The PDK used here is IHP SG13G2 with a modified .lib file: the timing, capacitance and power values were changed, while the .lef, .gds and wire RC files are unchanged. All results below are for the modified .lib, and differ from what the original PDK gives.

`src/rtl/hazard_ctrl.sv`:
```
// Pipeline hazard unit: forward selects, load-use/HI-LO stall, stall counter.
// Selects and Stall are combinational (zero latency); Stall holds PC/D and bubbles E.
module hazard_ctrl #(
    parameter int MULT_CYC = 5,
    parameter int DIV_CYC  = 10
) (
    input  logic        Clk,
    input  logic        Reset,
    input  logic [4:0]  D_A1,
    input  logic [4:0]  D_A2,
    input  logic [1:0]  D_Tuse1,
    input  logic [1:0]  D_Tuse2,
    input  logic [4:0]  E_A3,
    input  logic [4:0]  M_A3,
    input  logic [4:0]  W_A3,
    input  logic [1:0]  E_Tnew,
    input  logic [1:0]  M_Tnew,
    input  logic        D_MD,
    input  logic        E_MDStart,
    input  logic        E_MDDiv,
    input  logic [4:0]  E_A1,
    input  logic [4:0]  E_A2,
    input  logic [4:0]  M_A2,
    output logic        PC_Enable,
    output logic        RegD_Enable,
    output logic        RegE_Clr,
    output logic [2:0]  MFRD1D,
    output logic [2:0]  MFRD2D,
    output logic [2:0]  MFALUAE,
    output logic [2:0]  MFALUBE,
    output logic [2:0]  MFWDM,
    output logic        MD_Busy,
    output logic        Stall,
    output logic [15:0] StallCnt
);

    localparam logic [3:0] MULT_LD = 4'(MULT_CYC);
    localparam logic [3:0] DIV_LD  = 4'(DIV_CYC);

    logic [3:0]  md_cnt;
    logic        reg_haz;
    logic [15:0] stall_cnt;

    // Priority E > M > W; a stage only forwards once its result is ready (Tnew == 0).
    function automatic logic [2:0] fwd_sel(
        input logic [4:0] addr,
        input logic       use_e,
        input logic [4:0] e_a3,
        input logic [1:0] e_tnew,
        input logic [4:0] m_a3,
        input logic [1:0] m_tnew,
        input logic [4:0] w_a3
    );
        fwd_sel = 3'd0;
        if (addr != 5'd0) begin
            if (use_e && e_a3 == addr && e_tnew == 2'd0)
                fwd_sel = 3'd3;
            else if (m_a3 == addr && m_tnew == 2'd0)
                fwd_sel = 3'd2;
            else if (w_a3 == addr)
                fwd_sel = 3'd1;
        end
    endfunction

    function automatic logic op_haz(
        input logic [4:0] addr,
        input logic [1:0] tuse,
        input logic [4:0] e_a3,
        input logic [1:0] e_tnew,
        input logic [4:0] m_a3,
        input logic [1:0] m_tnew
    );
        op_haz = 1'b0;
        if (addr != 5'd0) begin
            if (e_a3 == addr && tuse < e_tnew)
                op_haz = 1'b1;
            if (m_a3 == addr && tuse < m_tnew)
                op_haz = 1'b1;
        end
    endfunction

    always_comb begin
        MFRD1D  = fwd_sel(D_A1, 1'b1, E_A3, E_Tnew, M_A3, M_Tnew, W_A3);
        MFRD2D  = fwd_sel(D_A2, 1'b1, E_A3, E_Tnew, M_A3, M_Tnew, W_A3);
        MFALUAE = fwd_sel(E_A1, 1'b0, E_A3, E_Tnew, M_A3, M_Tnew, W_A3);
        MFALUBE = fwd_sel(E_A2, 1'b0, E_A3, E_Tnew, M_A3, M_Tnew, W_A3);
        MFWDM   = (W_A3 != 5'd0 && W_A3 == M_A2) ? 3'd1 : 3'd0;
    end

    assign reg_haz = op_haz(D_A1, D_Tuse1, E_A3, E_Tnew, M_A3, M_Tnew) |
                     op_haz(D_A2, D_Tuse2, E_A3, E_Tnew, M_A3, M_Tnew);

    // The start cycle itself counts as busy so the counter only needs to cover t+1..t+N.
    assign MD_Busy     = E_MDStart | (md_cnt != 4'd0);
    assign Stall       = reg_haz | (D_MD & MD_Busy);
    assign PC_Enable   = ~Stall;
    assign RegD_Enable = ~Stall;
    assign RegE_Clr    = Stall;
    assign StallCnt    = stall_cnt;

    always_ff @(posedge Clk or negedge Reset) begin
        if (!Reset) begin
            md_cnt <= 4'd0;
        end else if (E_MDStart) begin
            md_cnt <= E_MDDiv ? DIV_LD : MULT_LD;
        end else if (md_cnt != 4'd0) begin
            md_cnt <= md_cnt - 4'd1;
        end
    end

    always_ff @(posedge Clk or negedge Reset) begin
        if (!Reset) begin
            stall_cnt <= 16'd0;
        end else if (Stall && stall_cnt != 16'hFFFF) begin
            stall_cnt <= stall_cnt + 16'd1;
        end
    end

endmodule

```
`config.mk`:
```
export PLATFORM = ihp-sg13g2
export DESIGN_NAME = hazard_ctrl
export DESIGN_NICKNAME = d
export VERILOG_FILES = /design/src/rtl/hazard_ctrl.sv
export SDC_FILE = /design/constraint.sdc
export NUM_CORES = 1
export LEC_CHECK = 0
export BUFFER_PORTS_ARGS = -buffer_cell sg13g2_buf_2
export CORE_MARGIN = 35
export CORE_UTILIZATION = 50
export DETAILED_ROUTE_END_ITERATION = 16
export LIB_FILES = /design/modified/sg13g2_stdcell_typ_1p20V_25C.lib
export PLACE_DENSITY = 0.87
export SLEW_MARGIN = 20
export SYNTH_ARGS = -nofsm -noshare
export SYNTH_HDL_FRONTEND = slang
export SYNTH_SLANG_ARGS = --single-unit
```
`constraint.sdc`:
```
create_clock -name Clk -period 3.2 [get_ports Clk]
set_input_delay 0.16 -clock Clk [delete_from_list [all_inputs] [get_ports Clk]]
set_output_delay 0.16 -clock Clk [all_outputs]
set_load 0.005 [all_outputs]
```
`ihp-sg13g2_excerpts/config.mk`:
```
# From ihp-sg13g2/config.mk (excerpt)
# A value set with ?= is a default, which the design's own settings replace.
export DONT_USE_CELLS += \
sg13g2_lgcp_1 \
sg13g2_sighold \
sg13g2_slgcp_1 \
sg13g2_dfrbp_2
export MIN_ROUTING_LAYER    ?= Metal2
export MAX_ROUTING_LAYER    ?= Metal5
```
`ihp-sg13g2_excerpts/tech.lef`:
```
# From ihp-sg13g2/lef/sg13g2_tech.lef (excerpt)
LAYER Metal1
  TYPE ROUTING ;
  DIRECTION HORIZONTAL ;
  PITCH 0.42 ;
  WIDTH 0.16 ;
END Metal1
LAYER Metal2
  TYPE ROUTING ;
  DIRECTION VERTICAL ;
  PITCH 0.48 ;
  WIDTH 0.20 ;
END Metal2
LAYER Metal3
  TYPE ROUTING ;
  DIRECTION HORIZONTAL ;
  PITCH 0.42 ;
  WIDTH 0.20 ;
END Metal3
LAYER Metal4
  TYPE ROUTING ;
  DIRECTION VERTICAL ;
  PITCH 0.48 ;
  WIDTH 0.20 ;
END Metal4
LAYER Metal5
  TYPE ROUTING ;
  DIRECTION HORIZONTAL ;
  PITCH 0.42 ;
  WIDTH 0.20 ;
END Metal5
# From ihp-sg13g2/lef/sg13g2_stdcell.lef (excerpt)
SITE CoreSite
  CLASS CORE ;
  SIZE 0.48 BY 3.78 ;
END CoreSite
```
`ihp-sg13g2_excerpts/setRC.tcl`:
```
# From ihp-sg13g2/setRC.tcl (excerpt)
# Resistance in kohm and capacitance in pF, per um of wire. Final timing uses extracted values instead.
set_layer_rc -layer Metal2 -resistance 2.53519E-03 -capacitance 1.69121E-04
set_layer_rc -layer Metal3 -resistance 1.54329E-03 -capacitance 1.82832E-04
set_layer_rc -layer Metal4 -resistance 6.31424E-04 -capacitance 1.66454E-04
set_layer_rc -layer Metal5 -resistance 6.84051E-04 -capacitance 8.57431E-05
set_wire_rc -signal -resistance 2.07259E-03 -capacitance 1.73072E-04
set_wire_rc -clock -resistance 2.48603E-03 -capacitance 1.44812E-04
```
`ihp-sg13g2_excerpts/modified/cells.lib`:
```
/* modified .lib (not the original values) */
/* Excerpt of the modified library that the flow read. It holds, for a selection of cell families,
   the type with the most instances after synthesis of run 1. Some cells of the worst setup path
   after synthesis of run 1 are included. Some of that path's arcs have their delay table, with only
   the index points near the path's slews and loads. Where several tables fit an arc's edges, the
   slowest sets its delay; tables that set no delay on this path are left out. The other tables are
   samples, cut to their first index points. Everything else is left out. */
/* /design/modified/sg13g2_stdcell_typ_1p20V_25C.lib (modified) */
library (sg13g2_stdcell_typ_1p20V_25C) {
  delay_model : table_lookup;
  capacitive_load_unit (1,pf);
  leakage_power_unit : "1pW";
  time_unit : "1ns";
  voltage_unit : "1V";
  input_threshold_pct_fall : 50;
  input_threshold_pct_rise : 50;
  nom_voltage : 1.2;
  output_threshold_pct_fall : 50;
  output_threshold_pct_rise : 50;
  slew_lower_threshold_pct_fall : 20;
  slew_lower_threshold_pct_rise : 20;
  slew_upper_threshold_pct_fall : 80;
  slew_upper_threshold_pct_rise : 80;
  power_lut_template (POWER_7x7ds1) {
    variable_1 : input_transition_time;
    variable_2 : total_output_net_capacitance;
  }
  lu_table_template (TIMING_DELAY_7x7ds1) {
    variable_1 : input_net_transition;
    variable_2 : total_output_net_capacitance;
  }
  power_lut_template (passive_POWER_7x1ds1) {
    variable_1 : input_transition_time;
  }
  cell (sg13g2_a21oi_1) {
    area : 9.072;
    cell_leakage_power : 151.11;
    pin (Y) {
      direction : "output";
      function : "!((A1*A2)+B1)";
      internal_power () {
        related_pin : "B1";
        rise_power (POWER_7x7ds1) {
          index_1 ("0.0186, 0.0966");
          index_2 ("0.001, 0.0234");
          values ( \
            "0.00238116, 0.00285625", \
            "0.00231805, 0.00259201" \
          );
        }
      }
    }
    pin (A1) {
      direction : "input";
      capacitance : 0.00259197;
    }
    pin (A2) {
      direction : "input";
      capacitance : 0.00262256;
    }
    pin (B1) {
      direction : "input";
      capacitance : 0.00247533;
    }
  }
  cell (sg13g2_a22oi_1) {
    area : 10.8486;
    pin (Y) {
      direction : "output";
      function : "!((A1*A2)+(B1*B2))";
      timing () {
        related_pin : "B1";
        timing_sense : negative_unate;
        timing_type : combinational;
        when : "(A1 * !A2)";
        cell_fall (TIMING_DELAY_7x7ds1) {
          index_1 ("0.0186, 0.0966");
          index_2 ("0.001, 0.0234, 0.039");
          values ( \
            "0.0573627, 0.193484, 0.286805", \
            "0.0950079, 0.247871, 0.342281" \
          );
        }
      }
    }
    pin (A1) {
      direction : "input";
      capacitance : 0.0026691;
    }
    pin (A2) {
      direction : "input";
      capacitance : 0.00266229;
    }
    pin (B1) {
      direction : "input";
      capacitance : 0.00261257;
    }
    pin (B2) {
      direction : "input";
      capacitance : 0.00259324;
    }
  }
  cell (sg13g2_and4_1) {
    area : 14.5152;
    pin (X) {
      direction : "output";
      function : "(A*B*C*D)";
      timing () {
        related_pin : "B";
        timing_sense : positive_unate;
        timing_type : combinational;
        cell_rise (TIMING_DELAY_7x7ds1) {
          index_1 ("0.0186, 0.0966");
          index_2 ("0.001, 0.0234");
          values ( \
            "0.202857, 0.335167", \
            "0.249703, 0.382467" \
          );
        }
      }
    }
    pin (A) {
      direction : "input";
      capacitance : 0.00170623;
    }
    pin (B) {
      direction : "input";
      capacitance : 0.00179697;
    }
    pin (C) {
      direction : "input";
      capacitance : 0.00179366;
    }
    pin (D) {
      direction : "input";
      capacitance : 0.00179939;
    }
  }
  cell (sg13g2_and4_2) {
    area : 16.3296;
    cell_leakage_power : 326.963;
    pin (X) {
      direction : "output";
      function : "(A*B*C*D)";
      timing () {
        related_pin : "D";
        timing_sense : positive_unate;
        timing_type : combinational;
        cell_rise (TIMING_DELAY_7x7ds1) {
          index_1 ("0.0186, 0.0966");
          index_2 ("0.001, 0.0468, 0.078");
          values ( \
            "0.267104, 0.424436, 0.499963", \
            "0.312594, 0.470519, 0.546545" \
          );
        }
      }
    }
    pin (A) {
      direction : "input";
      capacitance : 0.00170904;
    }
    pin (B) {
      direction : "input";
      capacitance : 0.00179466;
    }
    pin (C) {
      direction : "input";
      capacitance : 0.00179308;
    }
    pin (D) {
      direction : "input";
      capacitance : 0.00179791;
    }
  }
  cell (sg13g2_buf_1) {
    area : 7.2576;
    cell_leakage_power : 193.055;
    pin (X) {
      direction : "output";
      function : "A";
    }
    pin (A) {
      direction : "input";
      capacitance : 0.00185598;
    }
  }
  cell (sg13g2_buf_4) {
    area : 14.5152;
    pin (X) {
      direction : "output";
      function : "A";
      timing () {
        related_pin : "A";
        timing_sense : positive_unate;
        timing_type : combinational;
        cell_fall (TIMING_DELAY_7x7ds1) {
          index_1 ("0.0966, 0.174, 0.3294");
          index_2 ("0.001, 0.0936, 0.156");
          values ( \
            "0.10284, 0.170007, 0.206644", \
            "0.128261, 0.197576, 0.23418", \
            "0.164433, 0.238738, 0.275468" \
          );
        }
      }
    }
    pin (A) {
      direction : "input";
      capacitance : 0.00303576;
    }
  }
  cell (sg13g2_dfrbpq_1) {
    area : 48.9888;
    cell_leakage_power : 1123.14;
    pin (Q) {
      direction : "output";
      function : "IQ";
      timing () {
        related_pin : "CLK";
        timing_sense : non_unate;
        timing_type : rising_edge;
        cell_rise (TIMING_DELAY_7x7ds1) {
          index_1 ("0.0186, 0.0966");
          index_2 ("0.001, 0.0234");
          values ( \
            "0.179759, 0.254789", \
            "0.222965, 0.298657" \
          );
        }
      }
    }
    pin (CLK) {
      direction : "input";
      capacitance : 0.00240962;
      internal_power () {
        rise_power (passive_POWER_7x1ds1) {
          index_1 ("0.0186, 0.0966");
          values ( \
            "0.0124829, 0.0120464" \
          );
        }
      }
    }
    pin (D) {
      direction : "input";
      capacitance : 0.00123507;
    }
    pin (RESET_B) {
      direction : "input";
      capacitance : 0.00442539;
    }
    ff (IQ,IQN) {
      clear : "RESET_B'";
      clocked_on : "CLK";
      next_state : "D";
    }
  }
  cell (sg13g2_inv_1) {
    area : 5.4432;
    cell_leakage_power : 140.497;
    pin (Y) {
      direction : "output";
      function : "!(A)";
      timing () {
        related_pin : "A";
        timing_sense : negative_unate;
        timing_type : combinational;
        cell_rise (TIMING_DELAY_7x7ds1) {
          index_1 ("0.0186, 0.0966");
          index_2 ("0.001, 0.0234");
          values ( \
            "0.0238551, 0.0984804", \
            "0.0462067, 0.14776" \
          );
        }
      }
    }
    pin (A) {
      direction : "input";
      capacitance : 0.00200722;
    }
  }
  cell (sg13g2_mux2_1) {
    area : 18.144;
    cell_leakage_power : 578.897;
    pin (X) {
      direction : "output";
      function : "(!S*A0)+(S*A1)";
      timing () {
        related_pin : "A0";
        timing_sense : positive_unate;
        timing_type : combinational;
        cell_rise (TIMING_DELAY_7x7ds1) {
          index_1 ("0.0186, 0.0966");
          index_2 ("0.001, 0.0234");
          values ( \
            "0.111978, 0.212073", \
            "0.162314, 0.262881" \
          );
        }
      }
    }
    pin (A0) {
      direction : "input";
      capacitance : 0.00250249;
    }
    pin (A1) {
      direction : "input";
      capacitance : 0.00259615;
    }
    pin (S) {
      direction : "input";
      capacitance : 0.00454528;
    }
  }
  cell (sg13g2_nand2_1) {
    area : 7.2576;
    cell_leakage_power : 217.738;
    pin (Y) {
      direction : "output";
      function : "!(A*B)";
    }
    pin (A) {
      direction : "input";
      capacitance : 0.00219331;
    }
    pin (B) {
      direction : "input";
      capacitance : 0.00226337;
    }
  }
  cell (sg13g2_nand3_1) {
    area : 9.072;
    pin (Y) {
      direction : "output";
      function : "!(A*B*C)";
      timing () {
        related_pin : "C";
        timing_sense : negative_unate;
        timing_type : combinational;
        cell_rise (TIMING_DELAY_7x7ds1) {
          index_1 ("0.0186, 0.0966");
          index_2 ("0.001, 0.0234");
          values ( \
            "0.0338975, 0.103566", \
            "0.0666939, 0.150759" \
          );
        }
      }
    }
    pin (A) {
      direction : "input";
      capacitance : 0.00218863;
    }
    pin (B) {
      direction : "input";
      capacitance : 0.00228721;
    }
    pin (C) {
      direction : "input";
      capacitance : 0.00226417;
    }
  }
  cell (sg13g2_nor2_1) {
    area : 7.2576;
    cell_leakage_power : 139.311;
    pin (Y) {
      direction : "output";
      function : "!(A+B)";
      timing () {
        related_pin : "A";
        timing_sense : negative_unate;
        timing_type : combinational;
        cell_rise (TIMING_DELAY_7x7ds1) {
          index_1 ("0.0186, 0.0966, 0.174");
          index_2 ("0.001, 0.0234, 0.039");
          values ( \
            "0.0478206, 0.197125, 0.299473", \
            "0.0747961, 0.232606, 0.335298", \
            "0.0894535, 0.263563, 0.367566" \
          );
        }
      }
    }
    pin (A) {
      direction : "input";
      capacitance : 0.00249336;
    }
    pin (B) {
      direction : "input";
      capacitance : 0.00239363;
    }
  }
  cell (sg13g2_o21ai_1) {
    area : 9.072;
    cell_leakage_power : 276.075;
    pin (Y) {
      direction : "output";
      function : "!((A1+A2)*B1)";
      timing () {
        related_pin : "A1";
        timing_sense : negative_unate;
        timing_type : combinational;
        cell_rise (TIMING_DELAY_7x7ds1) {
          index_1 ("0.0186, 0.0966, 0.174");
          index_2 ("0.001, 0.0234");
          values ( \
            "0.082215, 0.275061", \
            "0.117278, 0.314919", \
            "0.140077, 0.349031" \
          );
        }
      }
    }
    pin (A1) {
      direction : "input";
      capacitance : 0.00316926;
    }
    pin (A2) {
      direction : "input";
      capacitance : 0.00314016;
    }
    pin (B1) {
      direction : "input";
      capacitance : 0.00301705;
    }
  }
  cell (sg13g2_or4_1) {
    area : 14.5152;
    cell_leakage_power : 306.549;
    pin (X) {
      direction : "output";
      function : "(A+B+C+D)";
      timing () {
        related_pin : "A";
        timing_sense : positive_unate;
        timing_type : combinational;
        cell_rise (TIMING_DELAY_7x7ds1) {
          index_1 ("0.0186, 0.0966");
          index_2 ("0.001, 0.0234, 0.039");
          values ( \
            "0.105378, 0.214018, 0.282947", \
            "0.172583, 0.280984, 0.349936" \
          );
        }
      }
    }
    pin (A) {
      direction : "input";
      capacitance : 0.00227731;
    }
    pin (B) {
      direction : "input";
      capacitance : 0.00219749;
    }
    pin (C) {
      direction : "input";
      capacitance : 0.00216866;
    }
    pin (D) {
      direction : "input";
      capacitance : 0.00209642;
    }
  }
  cell (sg13g2_tielo) {
    area : 7.2576;
    cell_leakage_power : 87.929;
    pin (L_LO) {
      direction : "output";
      function : "0";
    }
  }
  cell (sg13g2_xnor2_1) {
    area : 14.5152;
    cell_leakage_power : 307.732;
    pin (Y) {
      direction : "output";
      function : "!(A^B)";
      timing () {
        related_pin : "B";
        timing_sense : positive_unate;
        timing_type : combinational;
        when : "A";
        cell_rise (TIMING_DELAY_7x7ds1) {
          index_1 ("0.0186, 0.0966");
          index_2 ("0.001, 0.0234");
          values ( \
            "0.0830477, 0.164573", \
            "0.122404, 0.205768" \
          );
        }
      }
      internal_power () {
        related_pin : "B";
        rise_power (POWER_7x7ds1) {
          index_1 ("0.0186, 0.0966, 0.174");
          index_2 ("0.001, 0.0234, 0.039");
          values ( \
            "0.0113752, 0.0113279, 0.0110698", \
            "0.010893, 0.0111184, 0.0110636", \
            "0.010901, 0.0111384, 0.0110597" \
          );
        }
      }
    }
    pin (A) {
      direction : "input";
      capacitance : 0.00382282;
    }
    pin (B) {
      direction : "input";
      capacitance : 0.00346005;
    }
  }
}
```
The following results are with the modified .lib, not the original.
# Cells and area after synthesis of run 1, for the excerpt's cell types
[synth_cell_usage]
columns = ["cell", "n", "area_um2"]
rows = [
  ["xnor2_1", 46, 667.7],
  ["dfrbpq_1", 20, 979.8],
  ["nand2_1", 14, 101.6],
  ["a21oi_1", 13, 117.9],
  ["nand3_1", 13, 117.9],
  ["nor2_1", 12, 87.1],
  ["buf_1", 11, 79.8],
  ["inv_1", 10, 54.4],
  ["a22oi_1", 5, 54.2],
  ["o21ai_1", 5, 45.4],
  ["mux2_1", 3, 54.4],
  ["or4_1", 2, 29.0],
  ["and4_2", 1, 16.3],
  ["and4_1", 1, 14.5],
  ["buf_4", 1, 14.5],
  ["tielo", 1, 7.3],
  ["types not in the excerpt (11)", 61, 713.1],
  ["all cells", 219, 3155.1],
]

# Slew, load and delay along the worst setup path after synthesis of run 1
# OpenSTA, ideal clock, no wires.
[synth_path_start]
kind = "register to register"
launch_clk_at_ns = 0.0000
[synth_path_arcs]
columns = ["cell", "pins", "edges", "in_slew_ns", "load_cap_pF", "arc_delay_ns"]
rows = [
  ["dfrbpq_1", "CLK->Q", "rise->rise", 0.0000, 0.0154, 0.2176],
  ["and4_1", "B->X", "rise->rise", 0.0833, 0.0041, 0.2601],
  ["and2_2", "B->X", "rise->rise", 0.0695, 0.0088, 0.1935],
  ["and4_2", "D->X", "rise->rise", 0.0607, 0.0110, 0.3262],
  ["and3_2", "B->X", "rise->rise", 0.0921, 0.0121, 0.2755],
  ["a22oi_1", "B1->Y", "rise->fall", 0.0821, 0.0095, 0.1446],
  ["buf_4", "A->X", "fall->fall", 0.1446, 0.0230, 0.1349],
  ["nand3_1", "C->Y", "fall->rise", 0.0380, 0.0035, 0.0501],
  ["xnor2_1", "B->Y", "rise->rise", 0.0429, 0.0012, 0.0961],
]
[synth_capture]
arrival_time_ns = 1.6987
required_ns = 3.0517
slack_ns = 1.3530

The following results are with the modified .lib, not the original.
==> impl_results.md, run 1 <==
* Outcome: finished clean
* Initial antenna violation count at 0
* Setup violations, final at 0
* Clk_skew at 0.00169 ns
* Period Utilization, post-route at 67.7%
* Max FO, Critical Path at 8
* Avg Synthesized Cell Area at 14.4 sq um
* Number of nets in the layout at 358
* Psw at 0.000147 W
* Hold Crit Class: in -> reg
* Synth warn at 1
* CP Class: reg -> reg
* Yosys reg bits at 20
* Post-CTS Setup Repair Bufs at 0
* Post-synth design cell area at 0.00316 sq mm
* Most frequent cell after synthesis: xnor2_1
* R2R depth at 8
* DR vias/cell at 5.70
* FF-to-FF End: StallCnt[7]$_DFFE_PN0P_
* Crit start category: register
* Metal4 WL at 137 um
* Sequential area share after synthesis at 31.1%
* Min Clock Period, post-route at 2.17 ns
* Max-cap violation count at 0
* Comb power frac at 26.0%
* Critical Path AT at 2.20 ns
* Die height at 149 um
* CTS tree: done
* Sequential share of power at 57.9%
* Peak VDD IR at 0.963 mV
* CTS resizes at 0
* Vias at 1728
* Top cell type's share of synthesized area at 31.1%
* Routed wl Metal3 at 4020 um
* Tap cells at 0
* Placed insts at 298
* Max Slew Vio Count at 0
* RR Startpoint: StallCnt[1]$_DFFE_PN0P_
* I/O pin total at 89
* # hold bufs at CTS at 0
* Clock Latency Late Sink at 0.18 ns
* Setup TNS at 0 ns
* CTS sink cnt at 20
* Distinct cells, synth at 27
* Grt ovf at 0
* Hold path start: E_MDDiv
* Wire length on Metal2 at 4970 um
* Final Hold Vio Count at 0
* Area grow syn2layout at 25.0%
* Largest net degree at the start of global routing at 9
* RSZ-0062 raised after global routing: no
* Main synth FF type: dfrbpq_1
* HPWL after DPL at 7970 um
* Maximum clock path buffer count at 2
* Power per cell area at 210 mW/mm^2
* Routed len/inst at 30.1 um
* Clk slew on worst S/H paths at 0.04 ns
* Total GRT Usage at 5.39%
* Slew HR at 84.2%
* Pwr Total at 0.000829 W
* DR pass1 iterations at 4
* Fin cells at 303
* Power Internal at 0.000682 W
* Rows at 20
* Worst Path Required at 3.23 ns
* Fmax achieved at 462 MHz
* Remaining DRCs at 0
* Number of DRC markers in iteration 0 at 101
* Max-fanout violation count at 0
* Starting Density at 52.7%
* Fill cells at 318
* Switch share at 17.7%
* Total length of routed wires at 9130 um
* Number of diodes at 0
* # H-tree levels at 2
* Clock network power share at 16.2%
* Mapped Cells at 219
* Global-route wire length before repair at 12900 um
* Routability cong. at 0.570
* CTS Buf Count at 5
* Hold depth at 2
* Clock Tree Root: buf_4
* Share of post-route cells with drive strength above 1 at 29.7%
* Number of global-route vias before repair at 1702
* Pleak at 244 nW
* Worst-margin pin slew at 0.396 ns
* Synth top area cells: dfrbpq_1, xnor2_1, xor2_1, nand4_1, a21oi_1
* Commonest cells post-synth: xnor2_1, dfrbpq_1, xor2_1
* Hold EP: md_cnt[2]$_DFFE_PN0P_
* Critical path capture point type: register
* Setup slack on the worst flop-to-flop path at 1.03 ns
* Die W at 149 um
* Post-route antenna net violation count at 0
* Largest area contributor in the netlist: dfrbpq_1
* Core Area at 0.00599 sq mm
* Die area at 0.0223 sq mm
* Count of input and output buffers at 82
[stage by stage]
stage	cell area [sq um]	setup WS (ns)	hold WS [ns]	util [%]
6_report	3940	1.03	0.144	65.8
5_1_grt	3940	0.877	0.135	65.8
4_1_cts	3940	1.06	0.139	65.8
3_5_place_dp	3870	1.08	0.325	64.6
3_3_place_gp	3870	1.17	0.316	64.6
2_1_floorplan	3190	1.35	0.255	-
[state kept, by name, indices dropped and copies added (netlist names)]
name	cells
md_cnt	4
StallCnt	16
[routing by layer]
layer	part of all wire [%]	global-route usage (%)	vias up
Metal5	0	0	-
Metal4	1.5	0	0
Metal3	44	8.37	33
Metal2	54	13.7	767
Metal1	-	-	928
[power groups by stage]
stage	logic [W]	registers (W)	clock network (W)
2_1_floorplan	0.000106	0.000479	0
3_3_place_gp	0.000211	0.000480	0
3_5_place_dp	0.000217	0.000484	0
4_1_cts	0.000217	0.000480	0.000136
5_1_grt	0.000233	0.000483	0.000143
6_report	0.000215	0.000480	0.000134
[kinds of logic after synthesis]
kind of cell           after synthesis  share of synthesized area (%)
XOR/XNOR                            65                           29.9
flip-flops                          20                           31.1
other                                1                          0.230
AND/OR/NAND/NOR                     84                           25.0
multiplexers                         3                           1.73
AO/OA/AOI/OAI                       24                           7.36
buffers and inverters               22                           4.72
[layout by cell type (no fill, tap or decap), drive strengths merged, types with 2 or more instances in the layout]
cell type  count
buf           91
xnor2         46
dfrbpq        20
xor2          19
nand2         14
nand3         13
a21oi         13
nor2          12
nor3          11
nand4         11
inv           10
nor4           8
tielo          6
nor2b          5
a22oi          5
o21ai          5
mux2           3
or3            2
or4            2
and4           2
and3           2
[area by class of cell]
| class | count | area [sq um] | area share [%] |
|---|---|---|---|
| flip-flops and latches | 20 | 980 | 24.9 |
| repair buffers | 86 | 773 | 19.6 |
| multi-input cells | 176 | 2020 | 51.2 |
| inverters | 10 | 54.4 | 1.38 |
| tie cells | 6 | 43.5 | 1.10 |
| clock buffers | 5 | 72.6 | 1.84 |
[worst max path at each step]
stage                                          to               startpoint  slack (ns)
after floorplan           StallCnt[2]$_DFFE_PN0P_  StallCnt[1]$_DFFE_PN0P_        1.35
after global placement    StallCnt[3]$_DFFE_PN0P_  StallCnt[0]$_DFFE_PN0P_        1.17
after detailed placement  StallCnt[3]$_DFFE_PN0P_  StallCnt[1]$_DFFE_PN0P_        1.08
after CTS                 StallCnt[3]$_DFFE_PN0P_  StallCnt[1]$_DFFE_PN0P_        1.06
after global routing      StallCnt[3]$_DFFE_PN0P_  StallCnt[1]$_DFFE_PN0P_        0.88
final                     StallCnt[7]$_DFFE_PN0P_  StallCnt[1]$_DFFE_PN0P_        1.03
[critical path: stages (launching register included)]
cell and delay (ns):
dfrbpq_1 0.25, and4_1 0.28, and2_2 0.21, and4_2 0.35, and3_2 0.30, a22oi_1 0.22, buf_1 0.20, nand4_1 0.10
xnor2_1 0.11
Power figures use the tool's default switching activity.
==> run 2: changes to the inputs <==
==> constraint.sdc (replaced) <==
create_clock -name Clk -period 2.2 [get_ports Clk]
set_input_delay 0.11 -clock Clk [delete_from_list [all_inputs] [get_ports Clk]]
set_output_delay 0.11 -clock Clk [all_outputs]
set_load 0.005 [all_outputs]
The following results are with the modified .lib, not the original.
==> impl_results.md, run 2 (same netlist as run 1, synthesis figures left out) <==
* Outcome: finished clean
* Die area at 0.0223 sq mm (unchanged)
* Most frequent cells in the layout: buf_2, xnor2_1, dfrbpq_1
* CTS sink cnt at 20 (unchanged)
* Final worst slack at 0.133 ns (-0.901 ns)
* Metal4 WL at 226 um (+65%)
* Commonest non-fill, non-tap cell in the layout: buf_2
* Setup WS pre-CTS at 0.0673 ns (-1.01 ns)
* Number of nets in the layout at 361 (+0.84%)
* CP Class: reg -> reg
* Post-route antenna net violation count at 0 (unchanged)
* Power Internal at 0.000994 W (+46%)
* Max FO, Critical Path at 8 (unchanged)
* Number of global-route vias before repair at 1767 (+3.8%)
* Comb power frac at 26.1% (about the same)
* Tap cells at 0 (unchanged)
* RSZ-0062 raised after global routing: no
* Psw at 0.000211 W (+44%)
* Clock Tree Root: buf_4
* Global-route wire length before repair at 13200 um (+2.1%)
* Die height at 149 um (unchanged)
* # H-tree levels at 2 (unchanged)
* Worst Path Required at 2.23 ns (-1.00 ns)
* Starting Density at 52.7% (unchanged)
* Critical path capture point type: register
* R2R depth at 8 (unchanged)
* Clock network power share at 15.9% (-0.3 points)
* Routability cong. at 0.570 (+0.12%)
* I/O pin total at 89 (unchanged)
* DR pass1 iterations at 4 (unchanged)
* Total GRT Usage at 5.47% (+0.085 points)
* Sequential share of power at 57.9% (about the same)
* HPWL after DPL at 8060 um (+1.1%)
* Vias at 1745 (+0.98%)
* Top sig layer: Metal4
* Core Area at 0.00599 sq mm (unchanged)
* Clk slew on worst S/H paths at 0.04 ns (about the same)
* Total length of routed wires at 9240 um (+1.2%)
* Fmax achieved at 484 MHz (+4.8%)
* Final Hold Vio Count at 0 (unchanged)
* Setup TNS at 0 ns (unchanged)
* Setup violations, final at 0 (unchanged)
* Max-cap violation count at 0 (unchanged)
* Clk_skew at 0.00175 ns (+0.0000637 ns)
* Clock Latency Late Sink at 0.18 ns (about the same)
* Max-fanout violation count at 0 (unchanged)
* Max Slew Vio Count at 0 (unchanged)
* Min Clock Period, post-route at 2.07 ns (-0.0990 ns)
* CP Cell Sequence: and4_1, and2_2, and4_2, and3_2, a22oi_1, buf_2, nand3_1, xnor2_1
* Initial antenna violation count at 0 (unchanged)
* Wire length on Metal2 at 5020 um (+0.97%)
* Number of diodes at 0 (unchanged)
* Number of DRC markers in iteration 0 at 158 (+56%)
* Period Utilization, post-route at 94.0% (+26 points)
* Share of post-route cells with drive strength above 1 at 30.1% (+0.36 points)
* RR Startpoint: StallCnt[1]$_DFFE_PN0P_
* FF-to-FF End: StallCnt[6]$_DFFE_PN0P_
* Max reg flops at 16 (unchanged)
* Pleak at 234 nW (-3.9%)
* Peak VDD IR at 2.26 mV (+130%)
* CP endpoint: StallCnt[6]$_DFFE_PN0P_
* Crit start category: register
* Slowest cell on the critical path: and4_2
* DR vias/cell at 5.70 (about the same)
* Power per cell area at 304 mW/mm^2 (+45%)
* Rows at 20 (unchanged)
* Routed wl Metal3 at 3990 um (-0.60%)
* Grt ovf at 0 (unchanged)
* Setup slack on the worst flop-to-flop path at 0.13 ns (-0.90 ns)
* CTS Buf Count at 5 (unchanged)
* Routed len/inst at 30.2 um (+0.26%)
* Worst-margin pin slew at 0.271 ns (-0.124 ns)
* Critical Path AT at 2.09 ns (-0.11 ns)
* Hold Crit Class: in -> reg
* Die W at 149 um (unchanged)
* Maximum clock path buffer count at 2 (unchanged)
* Remaining DRCs at 0 (unchanged)
* Area grow syn2layout at 25.8%
* Critical Path Start: StallCnt[1]$_DFFE_PN0P_
* Count of input and output buffers at 82 (unchanged)
* Switch share at 17.5% (-0.22 points)
* # hold bufs at CTS at 0 (unchanged)
* Crit path largest cell delay at 0.35 ns (about the same)
* Largest net degree at the start of global routing at 9 (unchanged)
* CTS tree: done
* Slew HR at 89.2% (+4.9 points)
-- run 2: cell types whose count changed in the layout (fill, tap and decap cells not counted) --
cell | previous run | this run
buf_2 | 82 | 84
buf_1 | 4 | 5
-- run 2: how the worst min path moves through the flow --
stage                            endpoint  cells after the start  slack, ns  startpoint
floorplan           md_cnt[2]$_DFFE_PN0P_                      1       0.21     E_MDDiv
global placement    md_cnt[2]$_DFFE_PN0P_                      2       0.28     E_MDDiv
detailed placement  md_cnt[2]$_DFFE_PN0P_                      2       0.29     E_MDDiv
CTS                 md_cnt[2]$_DFFE_PN0P_                      2       0.09     E_MDDiv
global route        md_cnt[2]$_DFFE_PN0P_                      2       0.09     E_MDDiv
finish              md_cnt[2]$_DFFE_PN0P_                      2        0.1     E_MDDiv
-- run 2: worst max-delay path, delay by kind of cell, from the launching register on --
| family | cells | cell delay [ns] |
|---|---|---|
| AOI/OAI and AO/OA | 1 | 0.15 |
| xor gates and xnor gates | 1 | 0.12 |
| buffers and inverters | 1 | 0.16 |
| DFF | 1 | 0.25 |
| and+or+nand+nor | 5 | 1.24 |
-- run 2: what timing repair did --
action,in CTS,in global routing
endpoints found under the setup margin,0,7
endpoints found under the hold margin,0,0
gates resized for setup,0,0
setup buffers,0,2
-- run 2: final cells by class --
cell class	instances	area, sq um
fill	336	2020
multi-input combinational	176	2020
sequential	20	980
timing repair buffer	89	798
clock buffer	5	72.6
inverter	10	54.4
tie	6	43.5
-- run 2: metal layers --
| metal | vias up | track usage (%) |
|---|---|---|
| Metal5 | - | 0 |
| Metal2 | 772 | 14.0 |
| Metal3 | 31 | 8.47 |
| Metal1 | 942 | - |
| Metal4 | 0 | 0 |
-- run 2: power groups by stage --
stage	clock network (W)	registers, W	logic, W
after floorplan	0	0.000696	0.000155
after global placement	0	0.000699	0.000309
after detailed placement	0	0.000705	0.000316
after CTS	0.000198	0.000699	0.000317
after global routing	0.000210	0.000704	0.000343
final	0.000192	0.000699	0.000315
-- run 2: stage by stage --
stage                     cells  utilization (%)  area [sq um]  hold WS, ns  power (W)
after floorplan             224                -          3190        0.205   0.000851
after global placement      299             64.8          3880        0.284    0.00101
after detailed placement    299             64.8          3880        0.287    0.00102
after CTS                   304             66.0          3950       0.0892    0.00121
after global routing        306             66.3          3970       0.0877    0.00126
final                       306             66.3          3970       0.0958    0.00121
==> run 3: changes to the inputs <==
--- a/config.mk
+++ b/config.mk
@@ -5,7 +5,7 @@
 export SDC_FILE = /design/constraint.sdc
 export NUM_CORES = 1
 export LEC_CHECK = 0
-export BUFFER_PORTS_ARGS = -buffer_cell sg13g2_buf_2
+export BUFFER_PORTS_ARGS = -buffer_cell sg13g2_buf_4
 export CORE_MARGIN = 35
 export CORE_UTILIZATION = 50
 export DETAILED_ROUTE_END_ITERATION = 16
The following results are with the modified .lib, not the original.
==> impl_results.md, run 3 (same netlist as run 1, synthesis figures left out) <==
* Crit path largest cell delay at 0.35 ns (about the same)
* Worst-margin pin slew at 0.222 ns (-0.0497 ns)
* Psw at 0.000229 W (+8.5%)
* Clk_skew at 0.00236 ns (+0.000610 ns)
* Max-cap violation count at 0 (unchanged)
* Wire length on Metal2 at 5120 um (+1.9%)
* # hold bufs at CTS at 0 (unchanged)
* Outcome: finished clean
* RSZ-0062 raised after global routing: no
* Pleak at 224 nW (-4.5%)
* GR peak layer: Metal2
* Initial antenna violation count at 0 (unchanged)
* Die height at 149 um (unchanged)
* CTS tree: done
* Grt ovf at 0 (unchanged)
* Routed len/inst at 30.8 um (+1.9%)
* Largest net degree at the start of global routing at 9 (unchanged)
* Post-Route Utilization at 73.5% (+7.3 points)
* Slowest cell on the critical path: and4_2
* Metal4 WL at 129 um (-43%)
* Global-route wire length before repair at 13700 um (+3.7%)
* Number of nets in the layout at 360 (-0.28%)
* Finished Cell Area at 0.00440 sq mm (+11%)
* Tap cells at 0 (unchanged)
* Setup violations, final at 0 (unchanged)
* Fmax achieved at 480 MHz (-0.76%)
* Post-route antenna net violation count at 0 (unchanged)
* Clock Tree Root: buf_4
* Routed wl Metal3 at 4140 um (+3.8%)
* Sequential share of power at 54.0% (-3.9 points)
* Die area at 0.0223 sq mm (unchanged)
* Vias at 1729 (-0.92%)
* Max reg flops at 16 (unchanged)
* Clock network power share at 15.2% (-0.7 points)
* Period Utilization, post-route at 94.7% (+0.72 points)
* Min Clock Period, post-route at 2.08 ns (+0.0157 ns)
* Die W at 149 um (unchanged)
* CTS Buf Count at 5 (unchanged)
* Routability cong. at 0.577 (+1.2%)
* Number of global-route vias before repair at 1809 (+2.4%)
* CP Cell Sequence: and4_1, and2_2, and4_2, and3_2, a22oi_1, buf_1, nand4_1, xnor2_1
* CTS sink cnt at 20 (unchanged)
* CP Class: reg -> reg
* # H-tree levels at 2 (unchanged)
* Peak VDD IR at 2.13 mV (-5.6%)
* Slew HR at 91.2% (+2.0 points)
* Number of diodes at 0 (unchanged)
* Placed inst area at 0.00433 sq mm (+12%)
* Total length of routed wires at 9390 um (+1.6%)
* Core Area at 0.00599 sq mm (unchanged)
* Grt Metal3 use at 9.06% (+0.59 points)
* Final Hold Vio Count at 0 (unchanged)
* CTS resizes at 0 (unchanged)
* Power per cell area at 295 mW/mm^2 (-2.9%)
* HPWL after DPL at 8240 um (+2.3%)
* Metal2 usage in global routing at 14.2% (+0.22 points)
* Metal4 Use GR at 0% (unchanged)
* Starting Density at 52.7% (unchanged)
* Remaining DRCs at 0 (unchanged)
* DR vias/cell at 5.67 (-0.59%)
* Post-CTS Setup Repair Bufs at 0 (unchanged)
* Share of post-route cells with drive strength above 1 at 29.5% (-0.56 points)
* Area grow syn2layout at 39.6%
* Clock Latency Late Sink at 0.19 ns (about the same)
* Commonest non-fill, non-tap cell in the layout: buf_4
* Critical Path AT at 2.12 ns (+0.03 ns)
* I/O pin total at 89 (unchanged)
* Crit start category: register
* Max Slew Vio Count at 0 (unchanged)
* Total GRT Usage at 5.68% (+0.21 points)
* Hold Crit Class: in -> reg
* Max-fanout violation count at 0 (unchanged)
* Switch share at 17.6% (+0.12 points)
* Comb power frac at 30.7% (+4.6 points)
* DR pass1 iterations at 4 (unchanged)
* Critical path capture point type: register
* Rows at 20 (unchanged)
* Worst Path Required at 2.24 ns (about the same)
* Clk slew on worst S/H paths at 0.04 ns (about the same)
* Most frequent cells in the layout: buf_4, xnor2_1, dfrbpq_1
* Count of input and output buffers at 82 (unchanged)
* Setup TNS at 0 ns (unchanged)
* Power Internal at 0.00107 W (+7.7%)
* Maximum clock path buffer count at 2 (unchanged)
* Number of DRC markers in iteration 0 at 96 (-39%)
* Max FO, Critical Path at 8 (unchanged)
## run 3: cell count changes in the layout (fill, tap and decap cells not counted)
cell	previous run	this run
buf_2	84	0
buf_4	5	87
buf_1	5	6
## run 3: power by group through the flow
| stage | clock [W] | sequential [W] | combinational (W) |
|---|---|---|---|
| after floorplan | 0 | 0.000696 | 0.000155 |
| after global placement | 0 | 0.000700 | 0.000392 |
| after detailed placement | 0 | 0.000706 | 0.000401 |
| after CTS | 0.000199 | 0.000702 | 0.000403 |
| after global routing | 0.000212 | 0.000709 | 0.000429 |
| final | 0.000198 | 0.000703 | 0.000399 |
## run 3: final cells by class
type | instances | area (sq um)
clock buffer | 5 | 72.6
fill | 281 | 1580
inverter | 10 | 54.4
multi-input combinational | 176 | 2020
sequential | 20 | 980
tie | 6 | 43.5
timing repair buffer | 88 | 1230
## run 3: final timing paths
path                                              start                       to  slack [ns]  cells past startpoint
worst max-delay path            StallCnt[1]$_DFFE_PN0P_  StallCnt[3]$_DFFE_PN0P_        0.12                      8
worst min-delay path                            E_MDDiv    md_cnt[2]$_DFFE_PN0P_        0.10                      2
worst max register to register  StallCnt[1]$_DFFE_PN0P_  StallCnt[3]$_DFFE_PN0P_        0.12                      8
worst min register to register  StallCnt[7]$_DFFE_PN0P_  StallCnt[7]$_DFFE_PN0P_        0.33                      1
max in group asynchronous                         Reset  StallCnt[5]$_DFFE_PN0P_        1.78                      2
min in group asynchronous                         Reset    md_cnt[3]$_DFFE_PN0P_        0.15                      1
## run 3: metrics by stage
stage                     power [W]  std cells  hold WS (ns)  worst slack [ns]
final                       0.00130        305         0.102             0.117
after global placement      0.00109        300         0.293             0.256
after CTS                   0.00130        305         0.103             0.151
after global routing        0.00135        305         0.102            0.0144
after detailed placement    0.00111        300         0.301             0.218
after floorplan            0.000851        224         0.205             0.353
## run 3: per-layer routing
metal	vias up	share of wire (%)
Metal5	-	0
Metal4	0	1.4
Metal3	23	44
Metal2	768	54
Metal1	938	-
## run 3: worst max-delay path: cells and delay by family, from the launching register on
kind                      cells  cell delay, ns
and+or+nand+nor               5            1.26
DFF                           1            0.26
buffers and inverters         1            0.17
xor gates and xnor gates      1            0.12
AOI/OAI and AO/OA             1            0.12
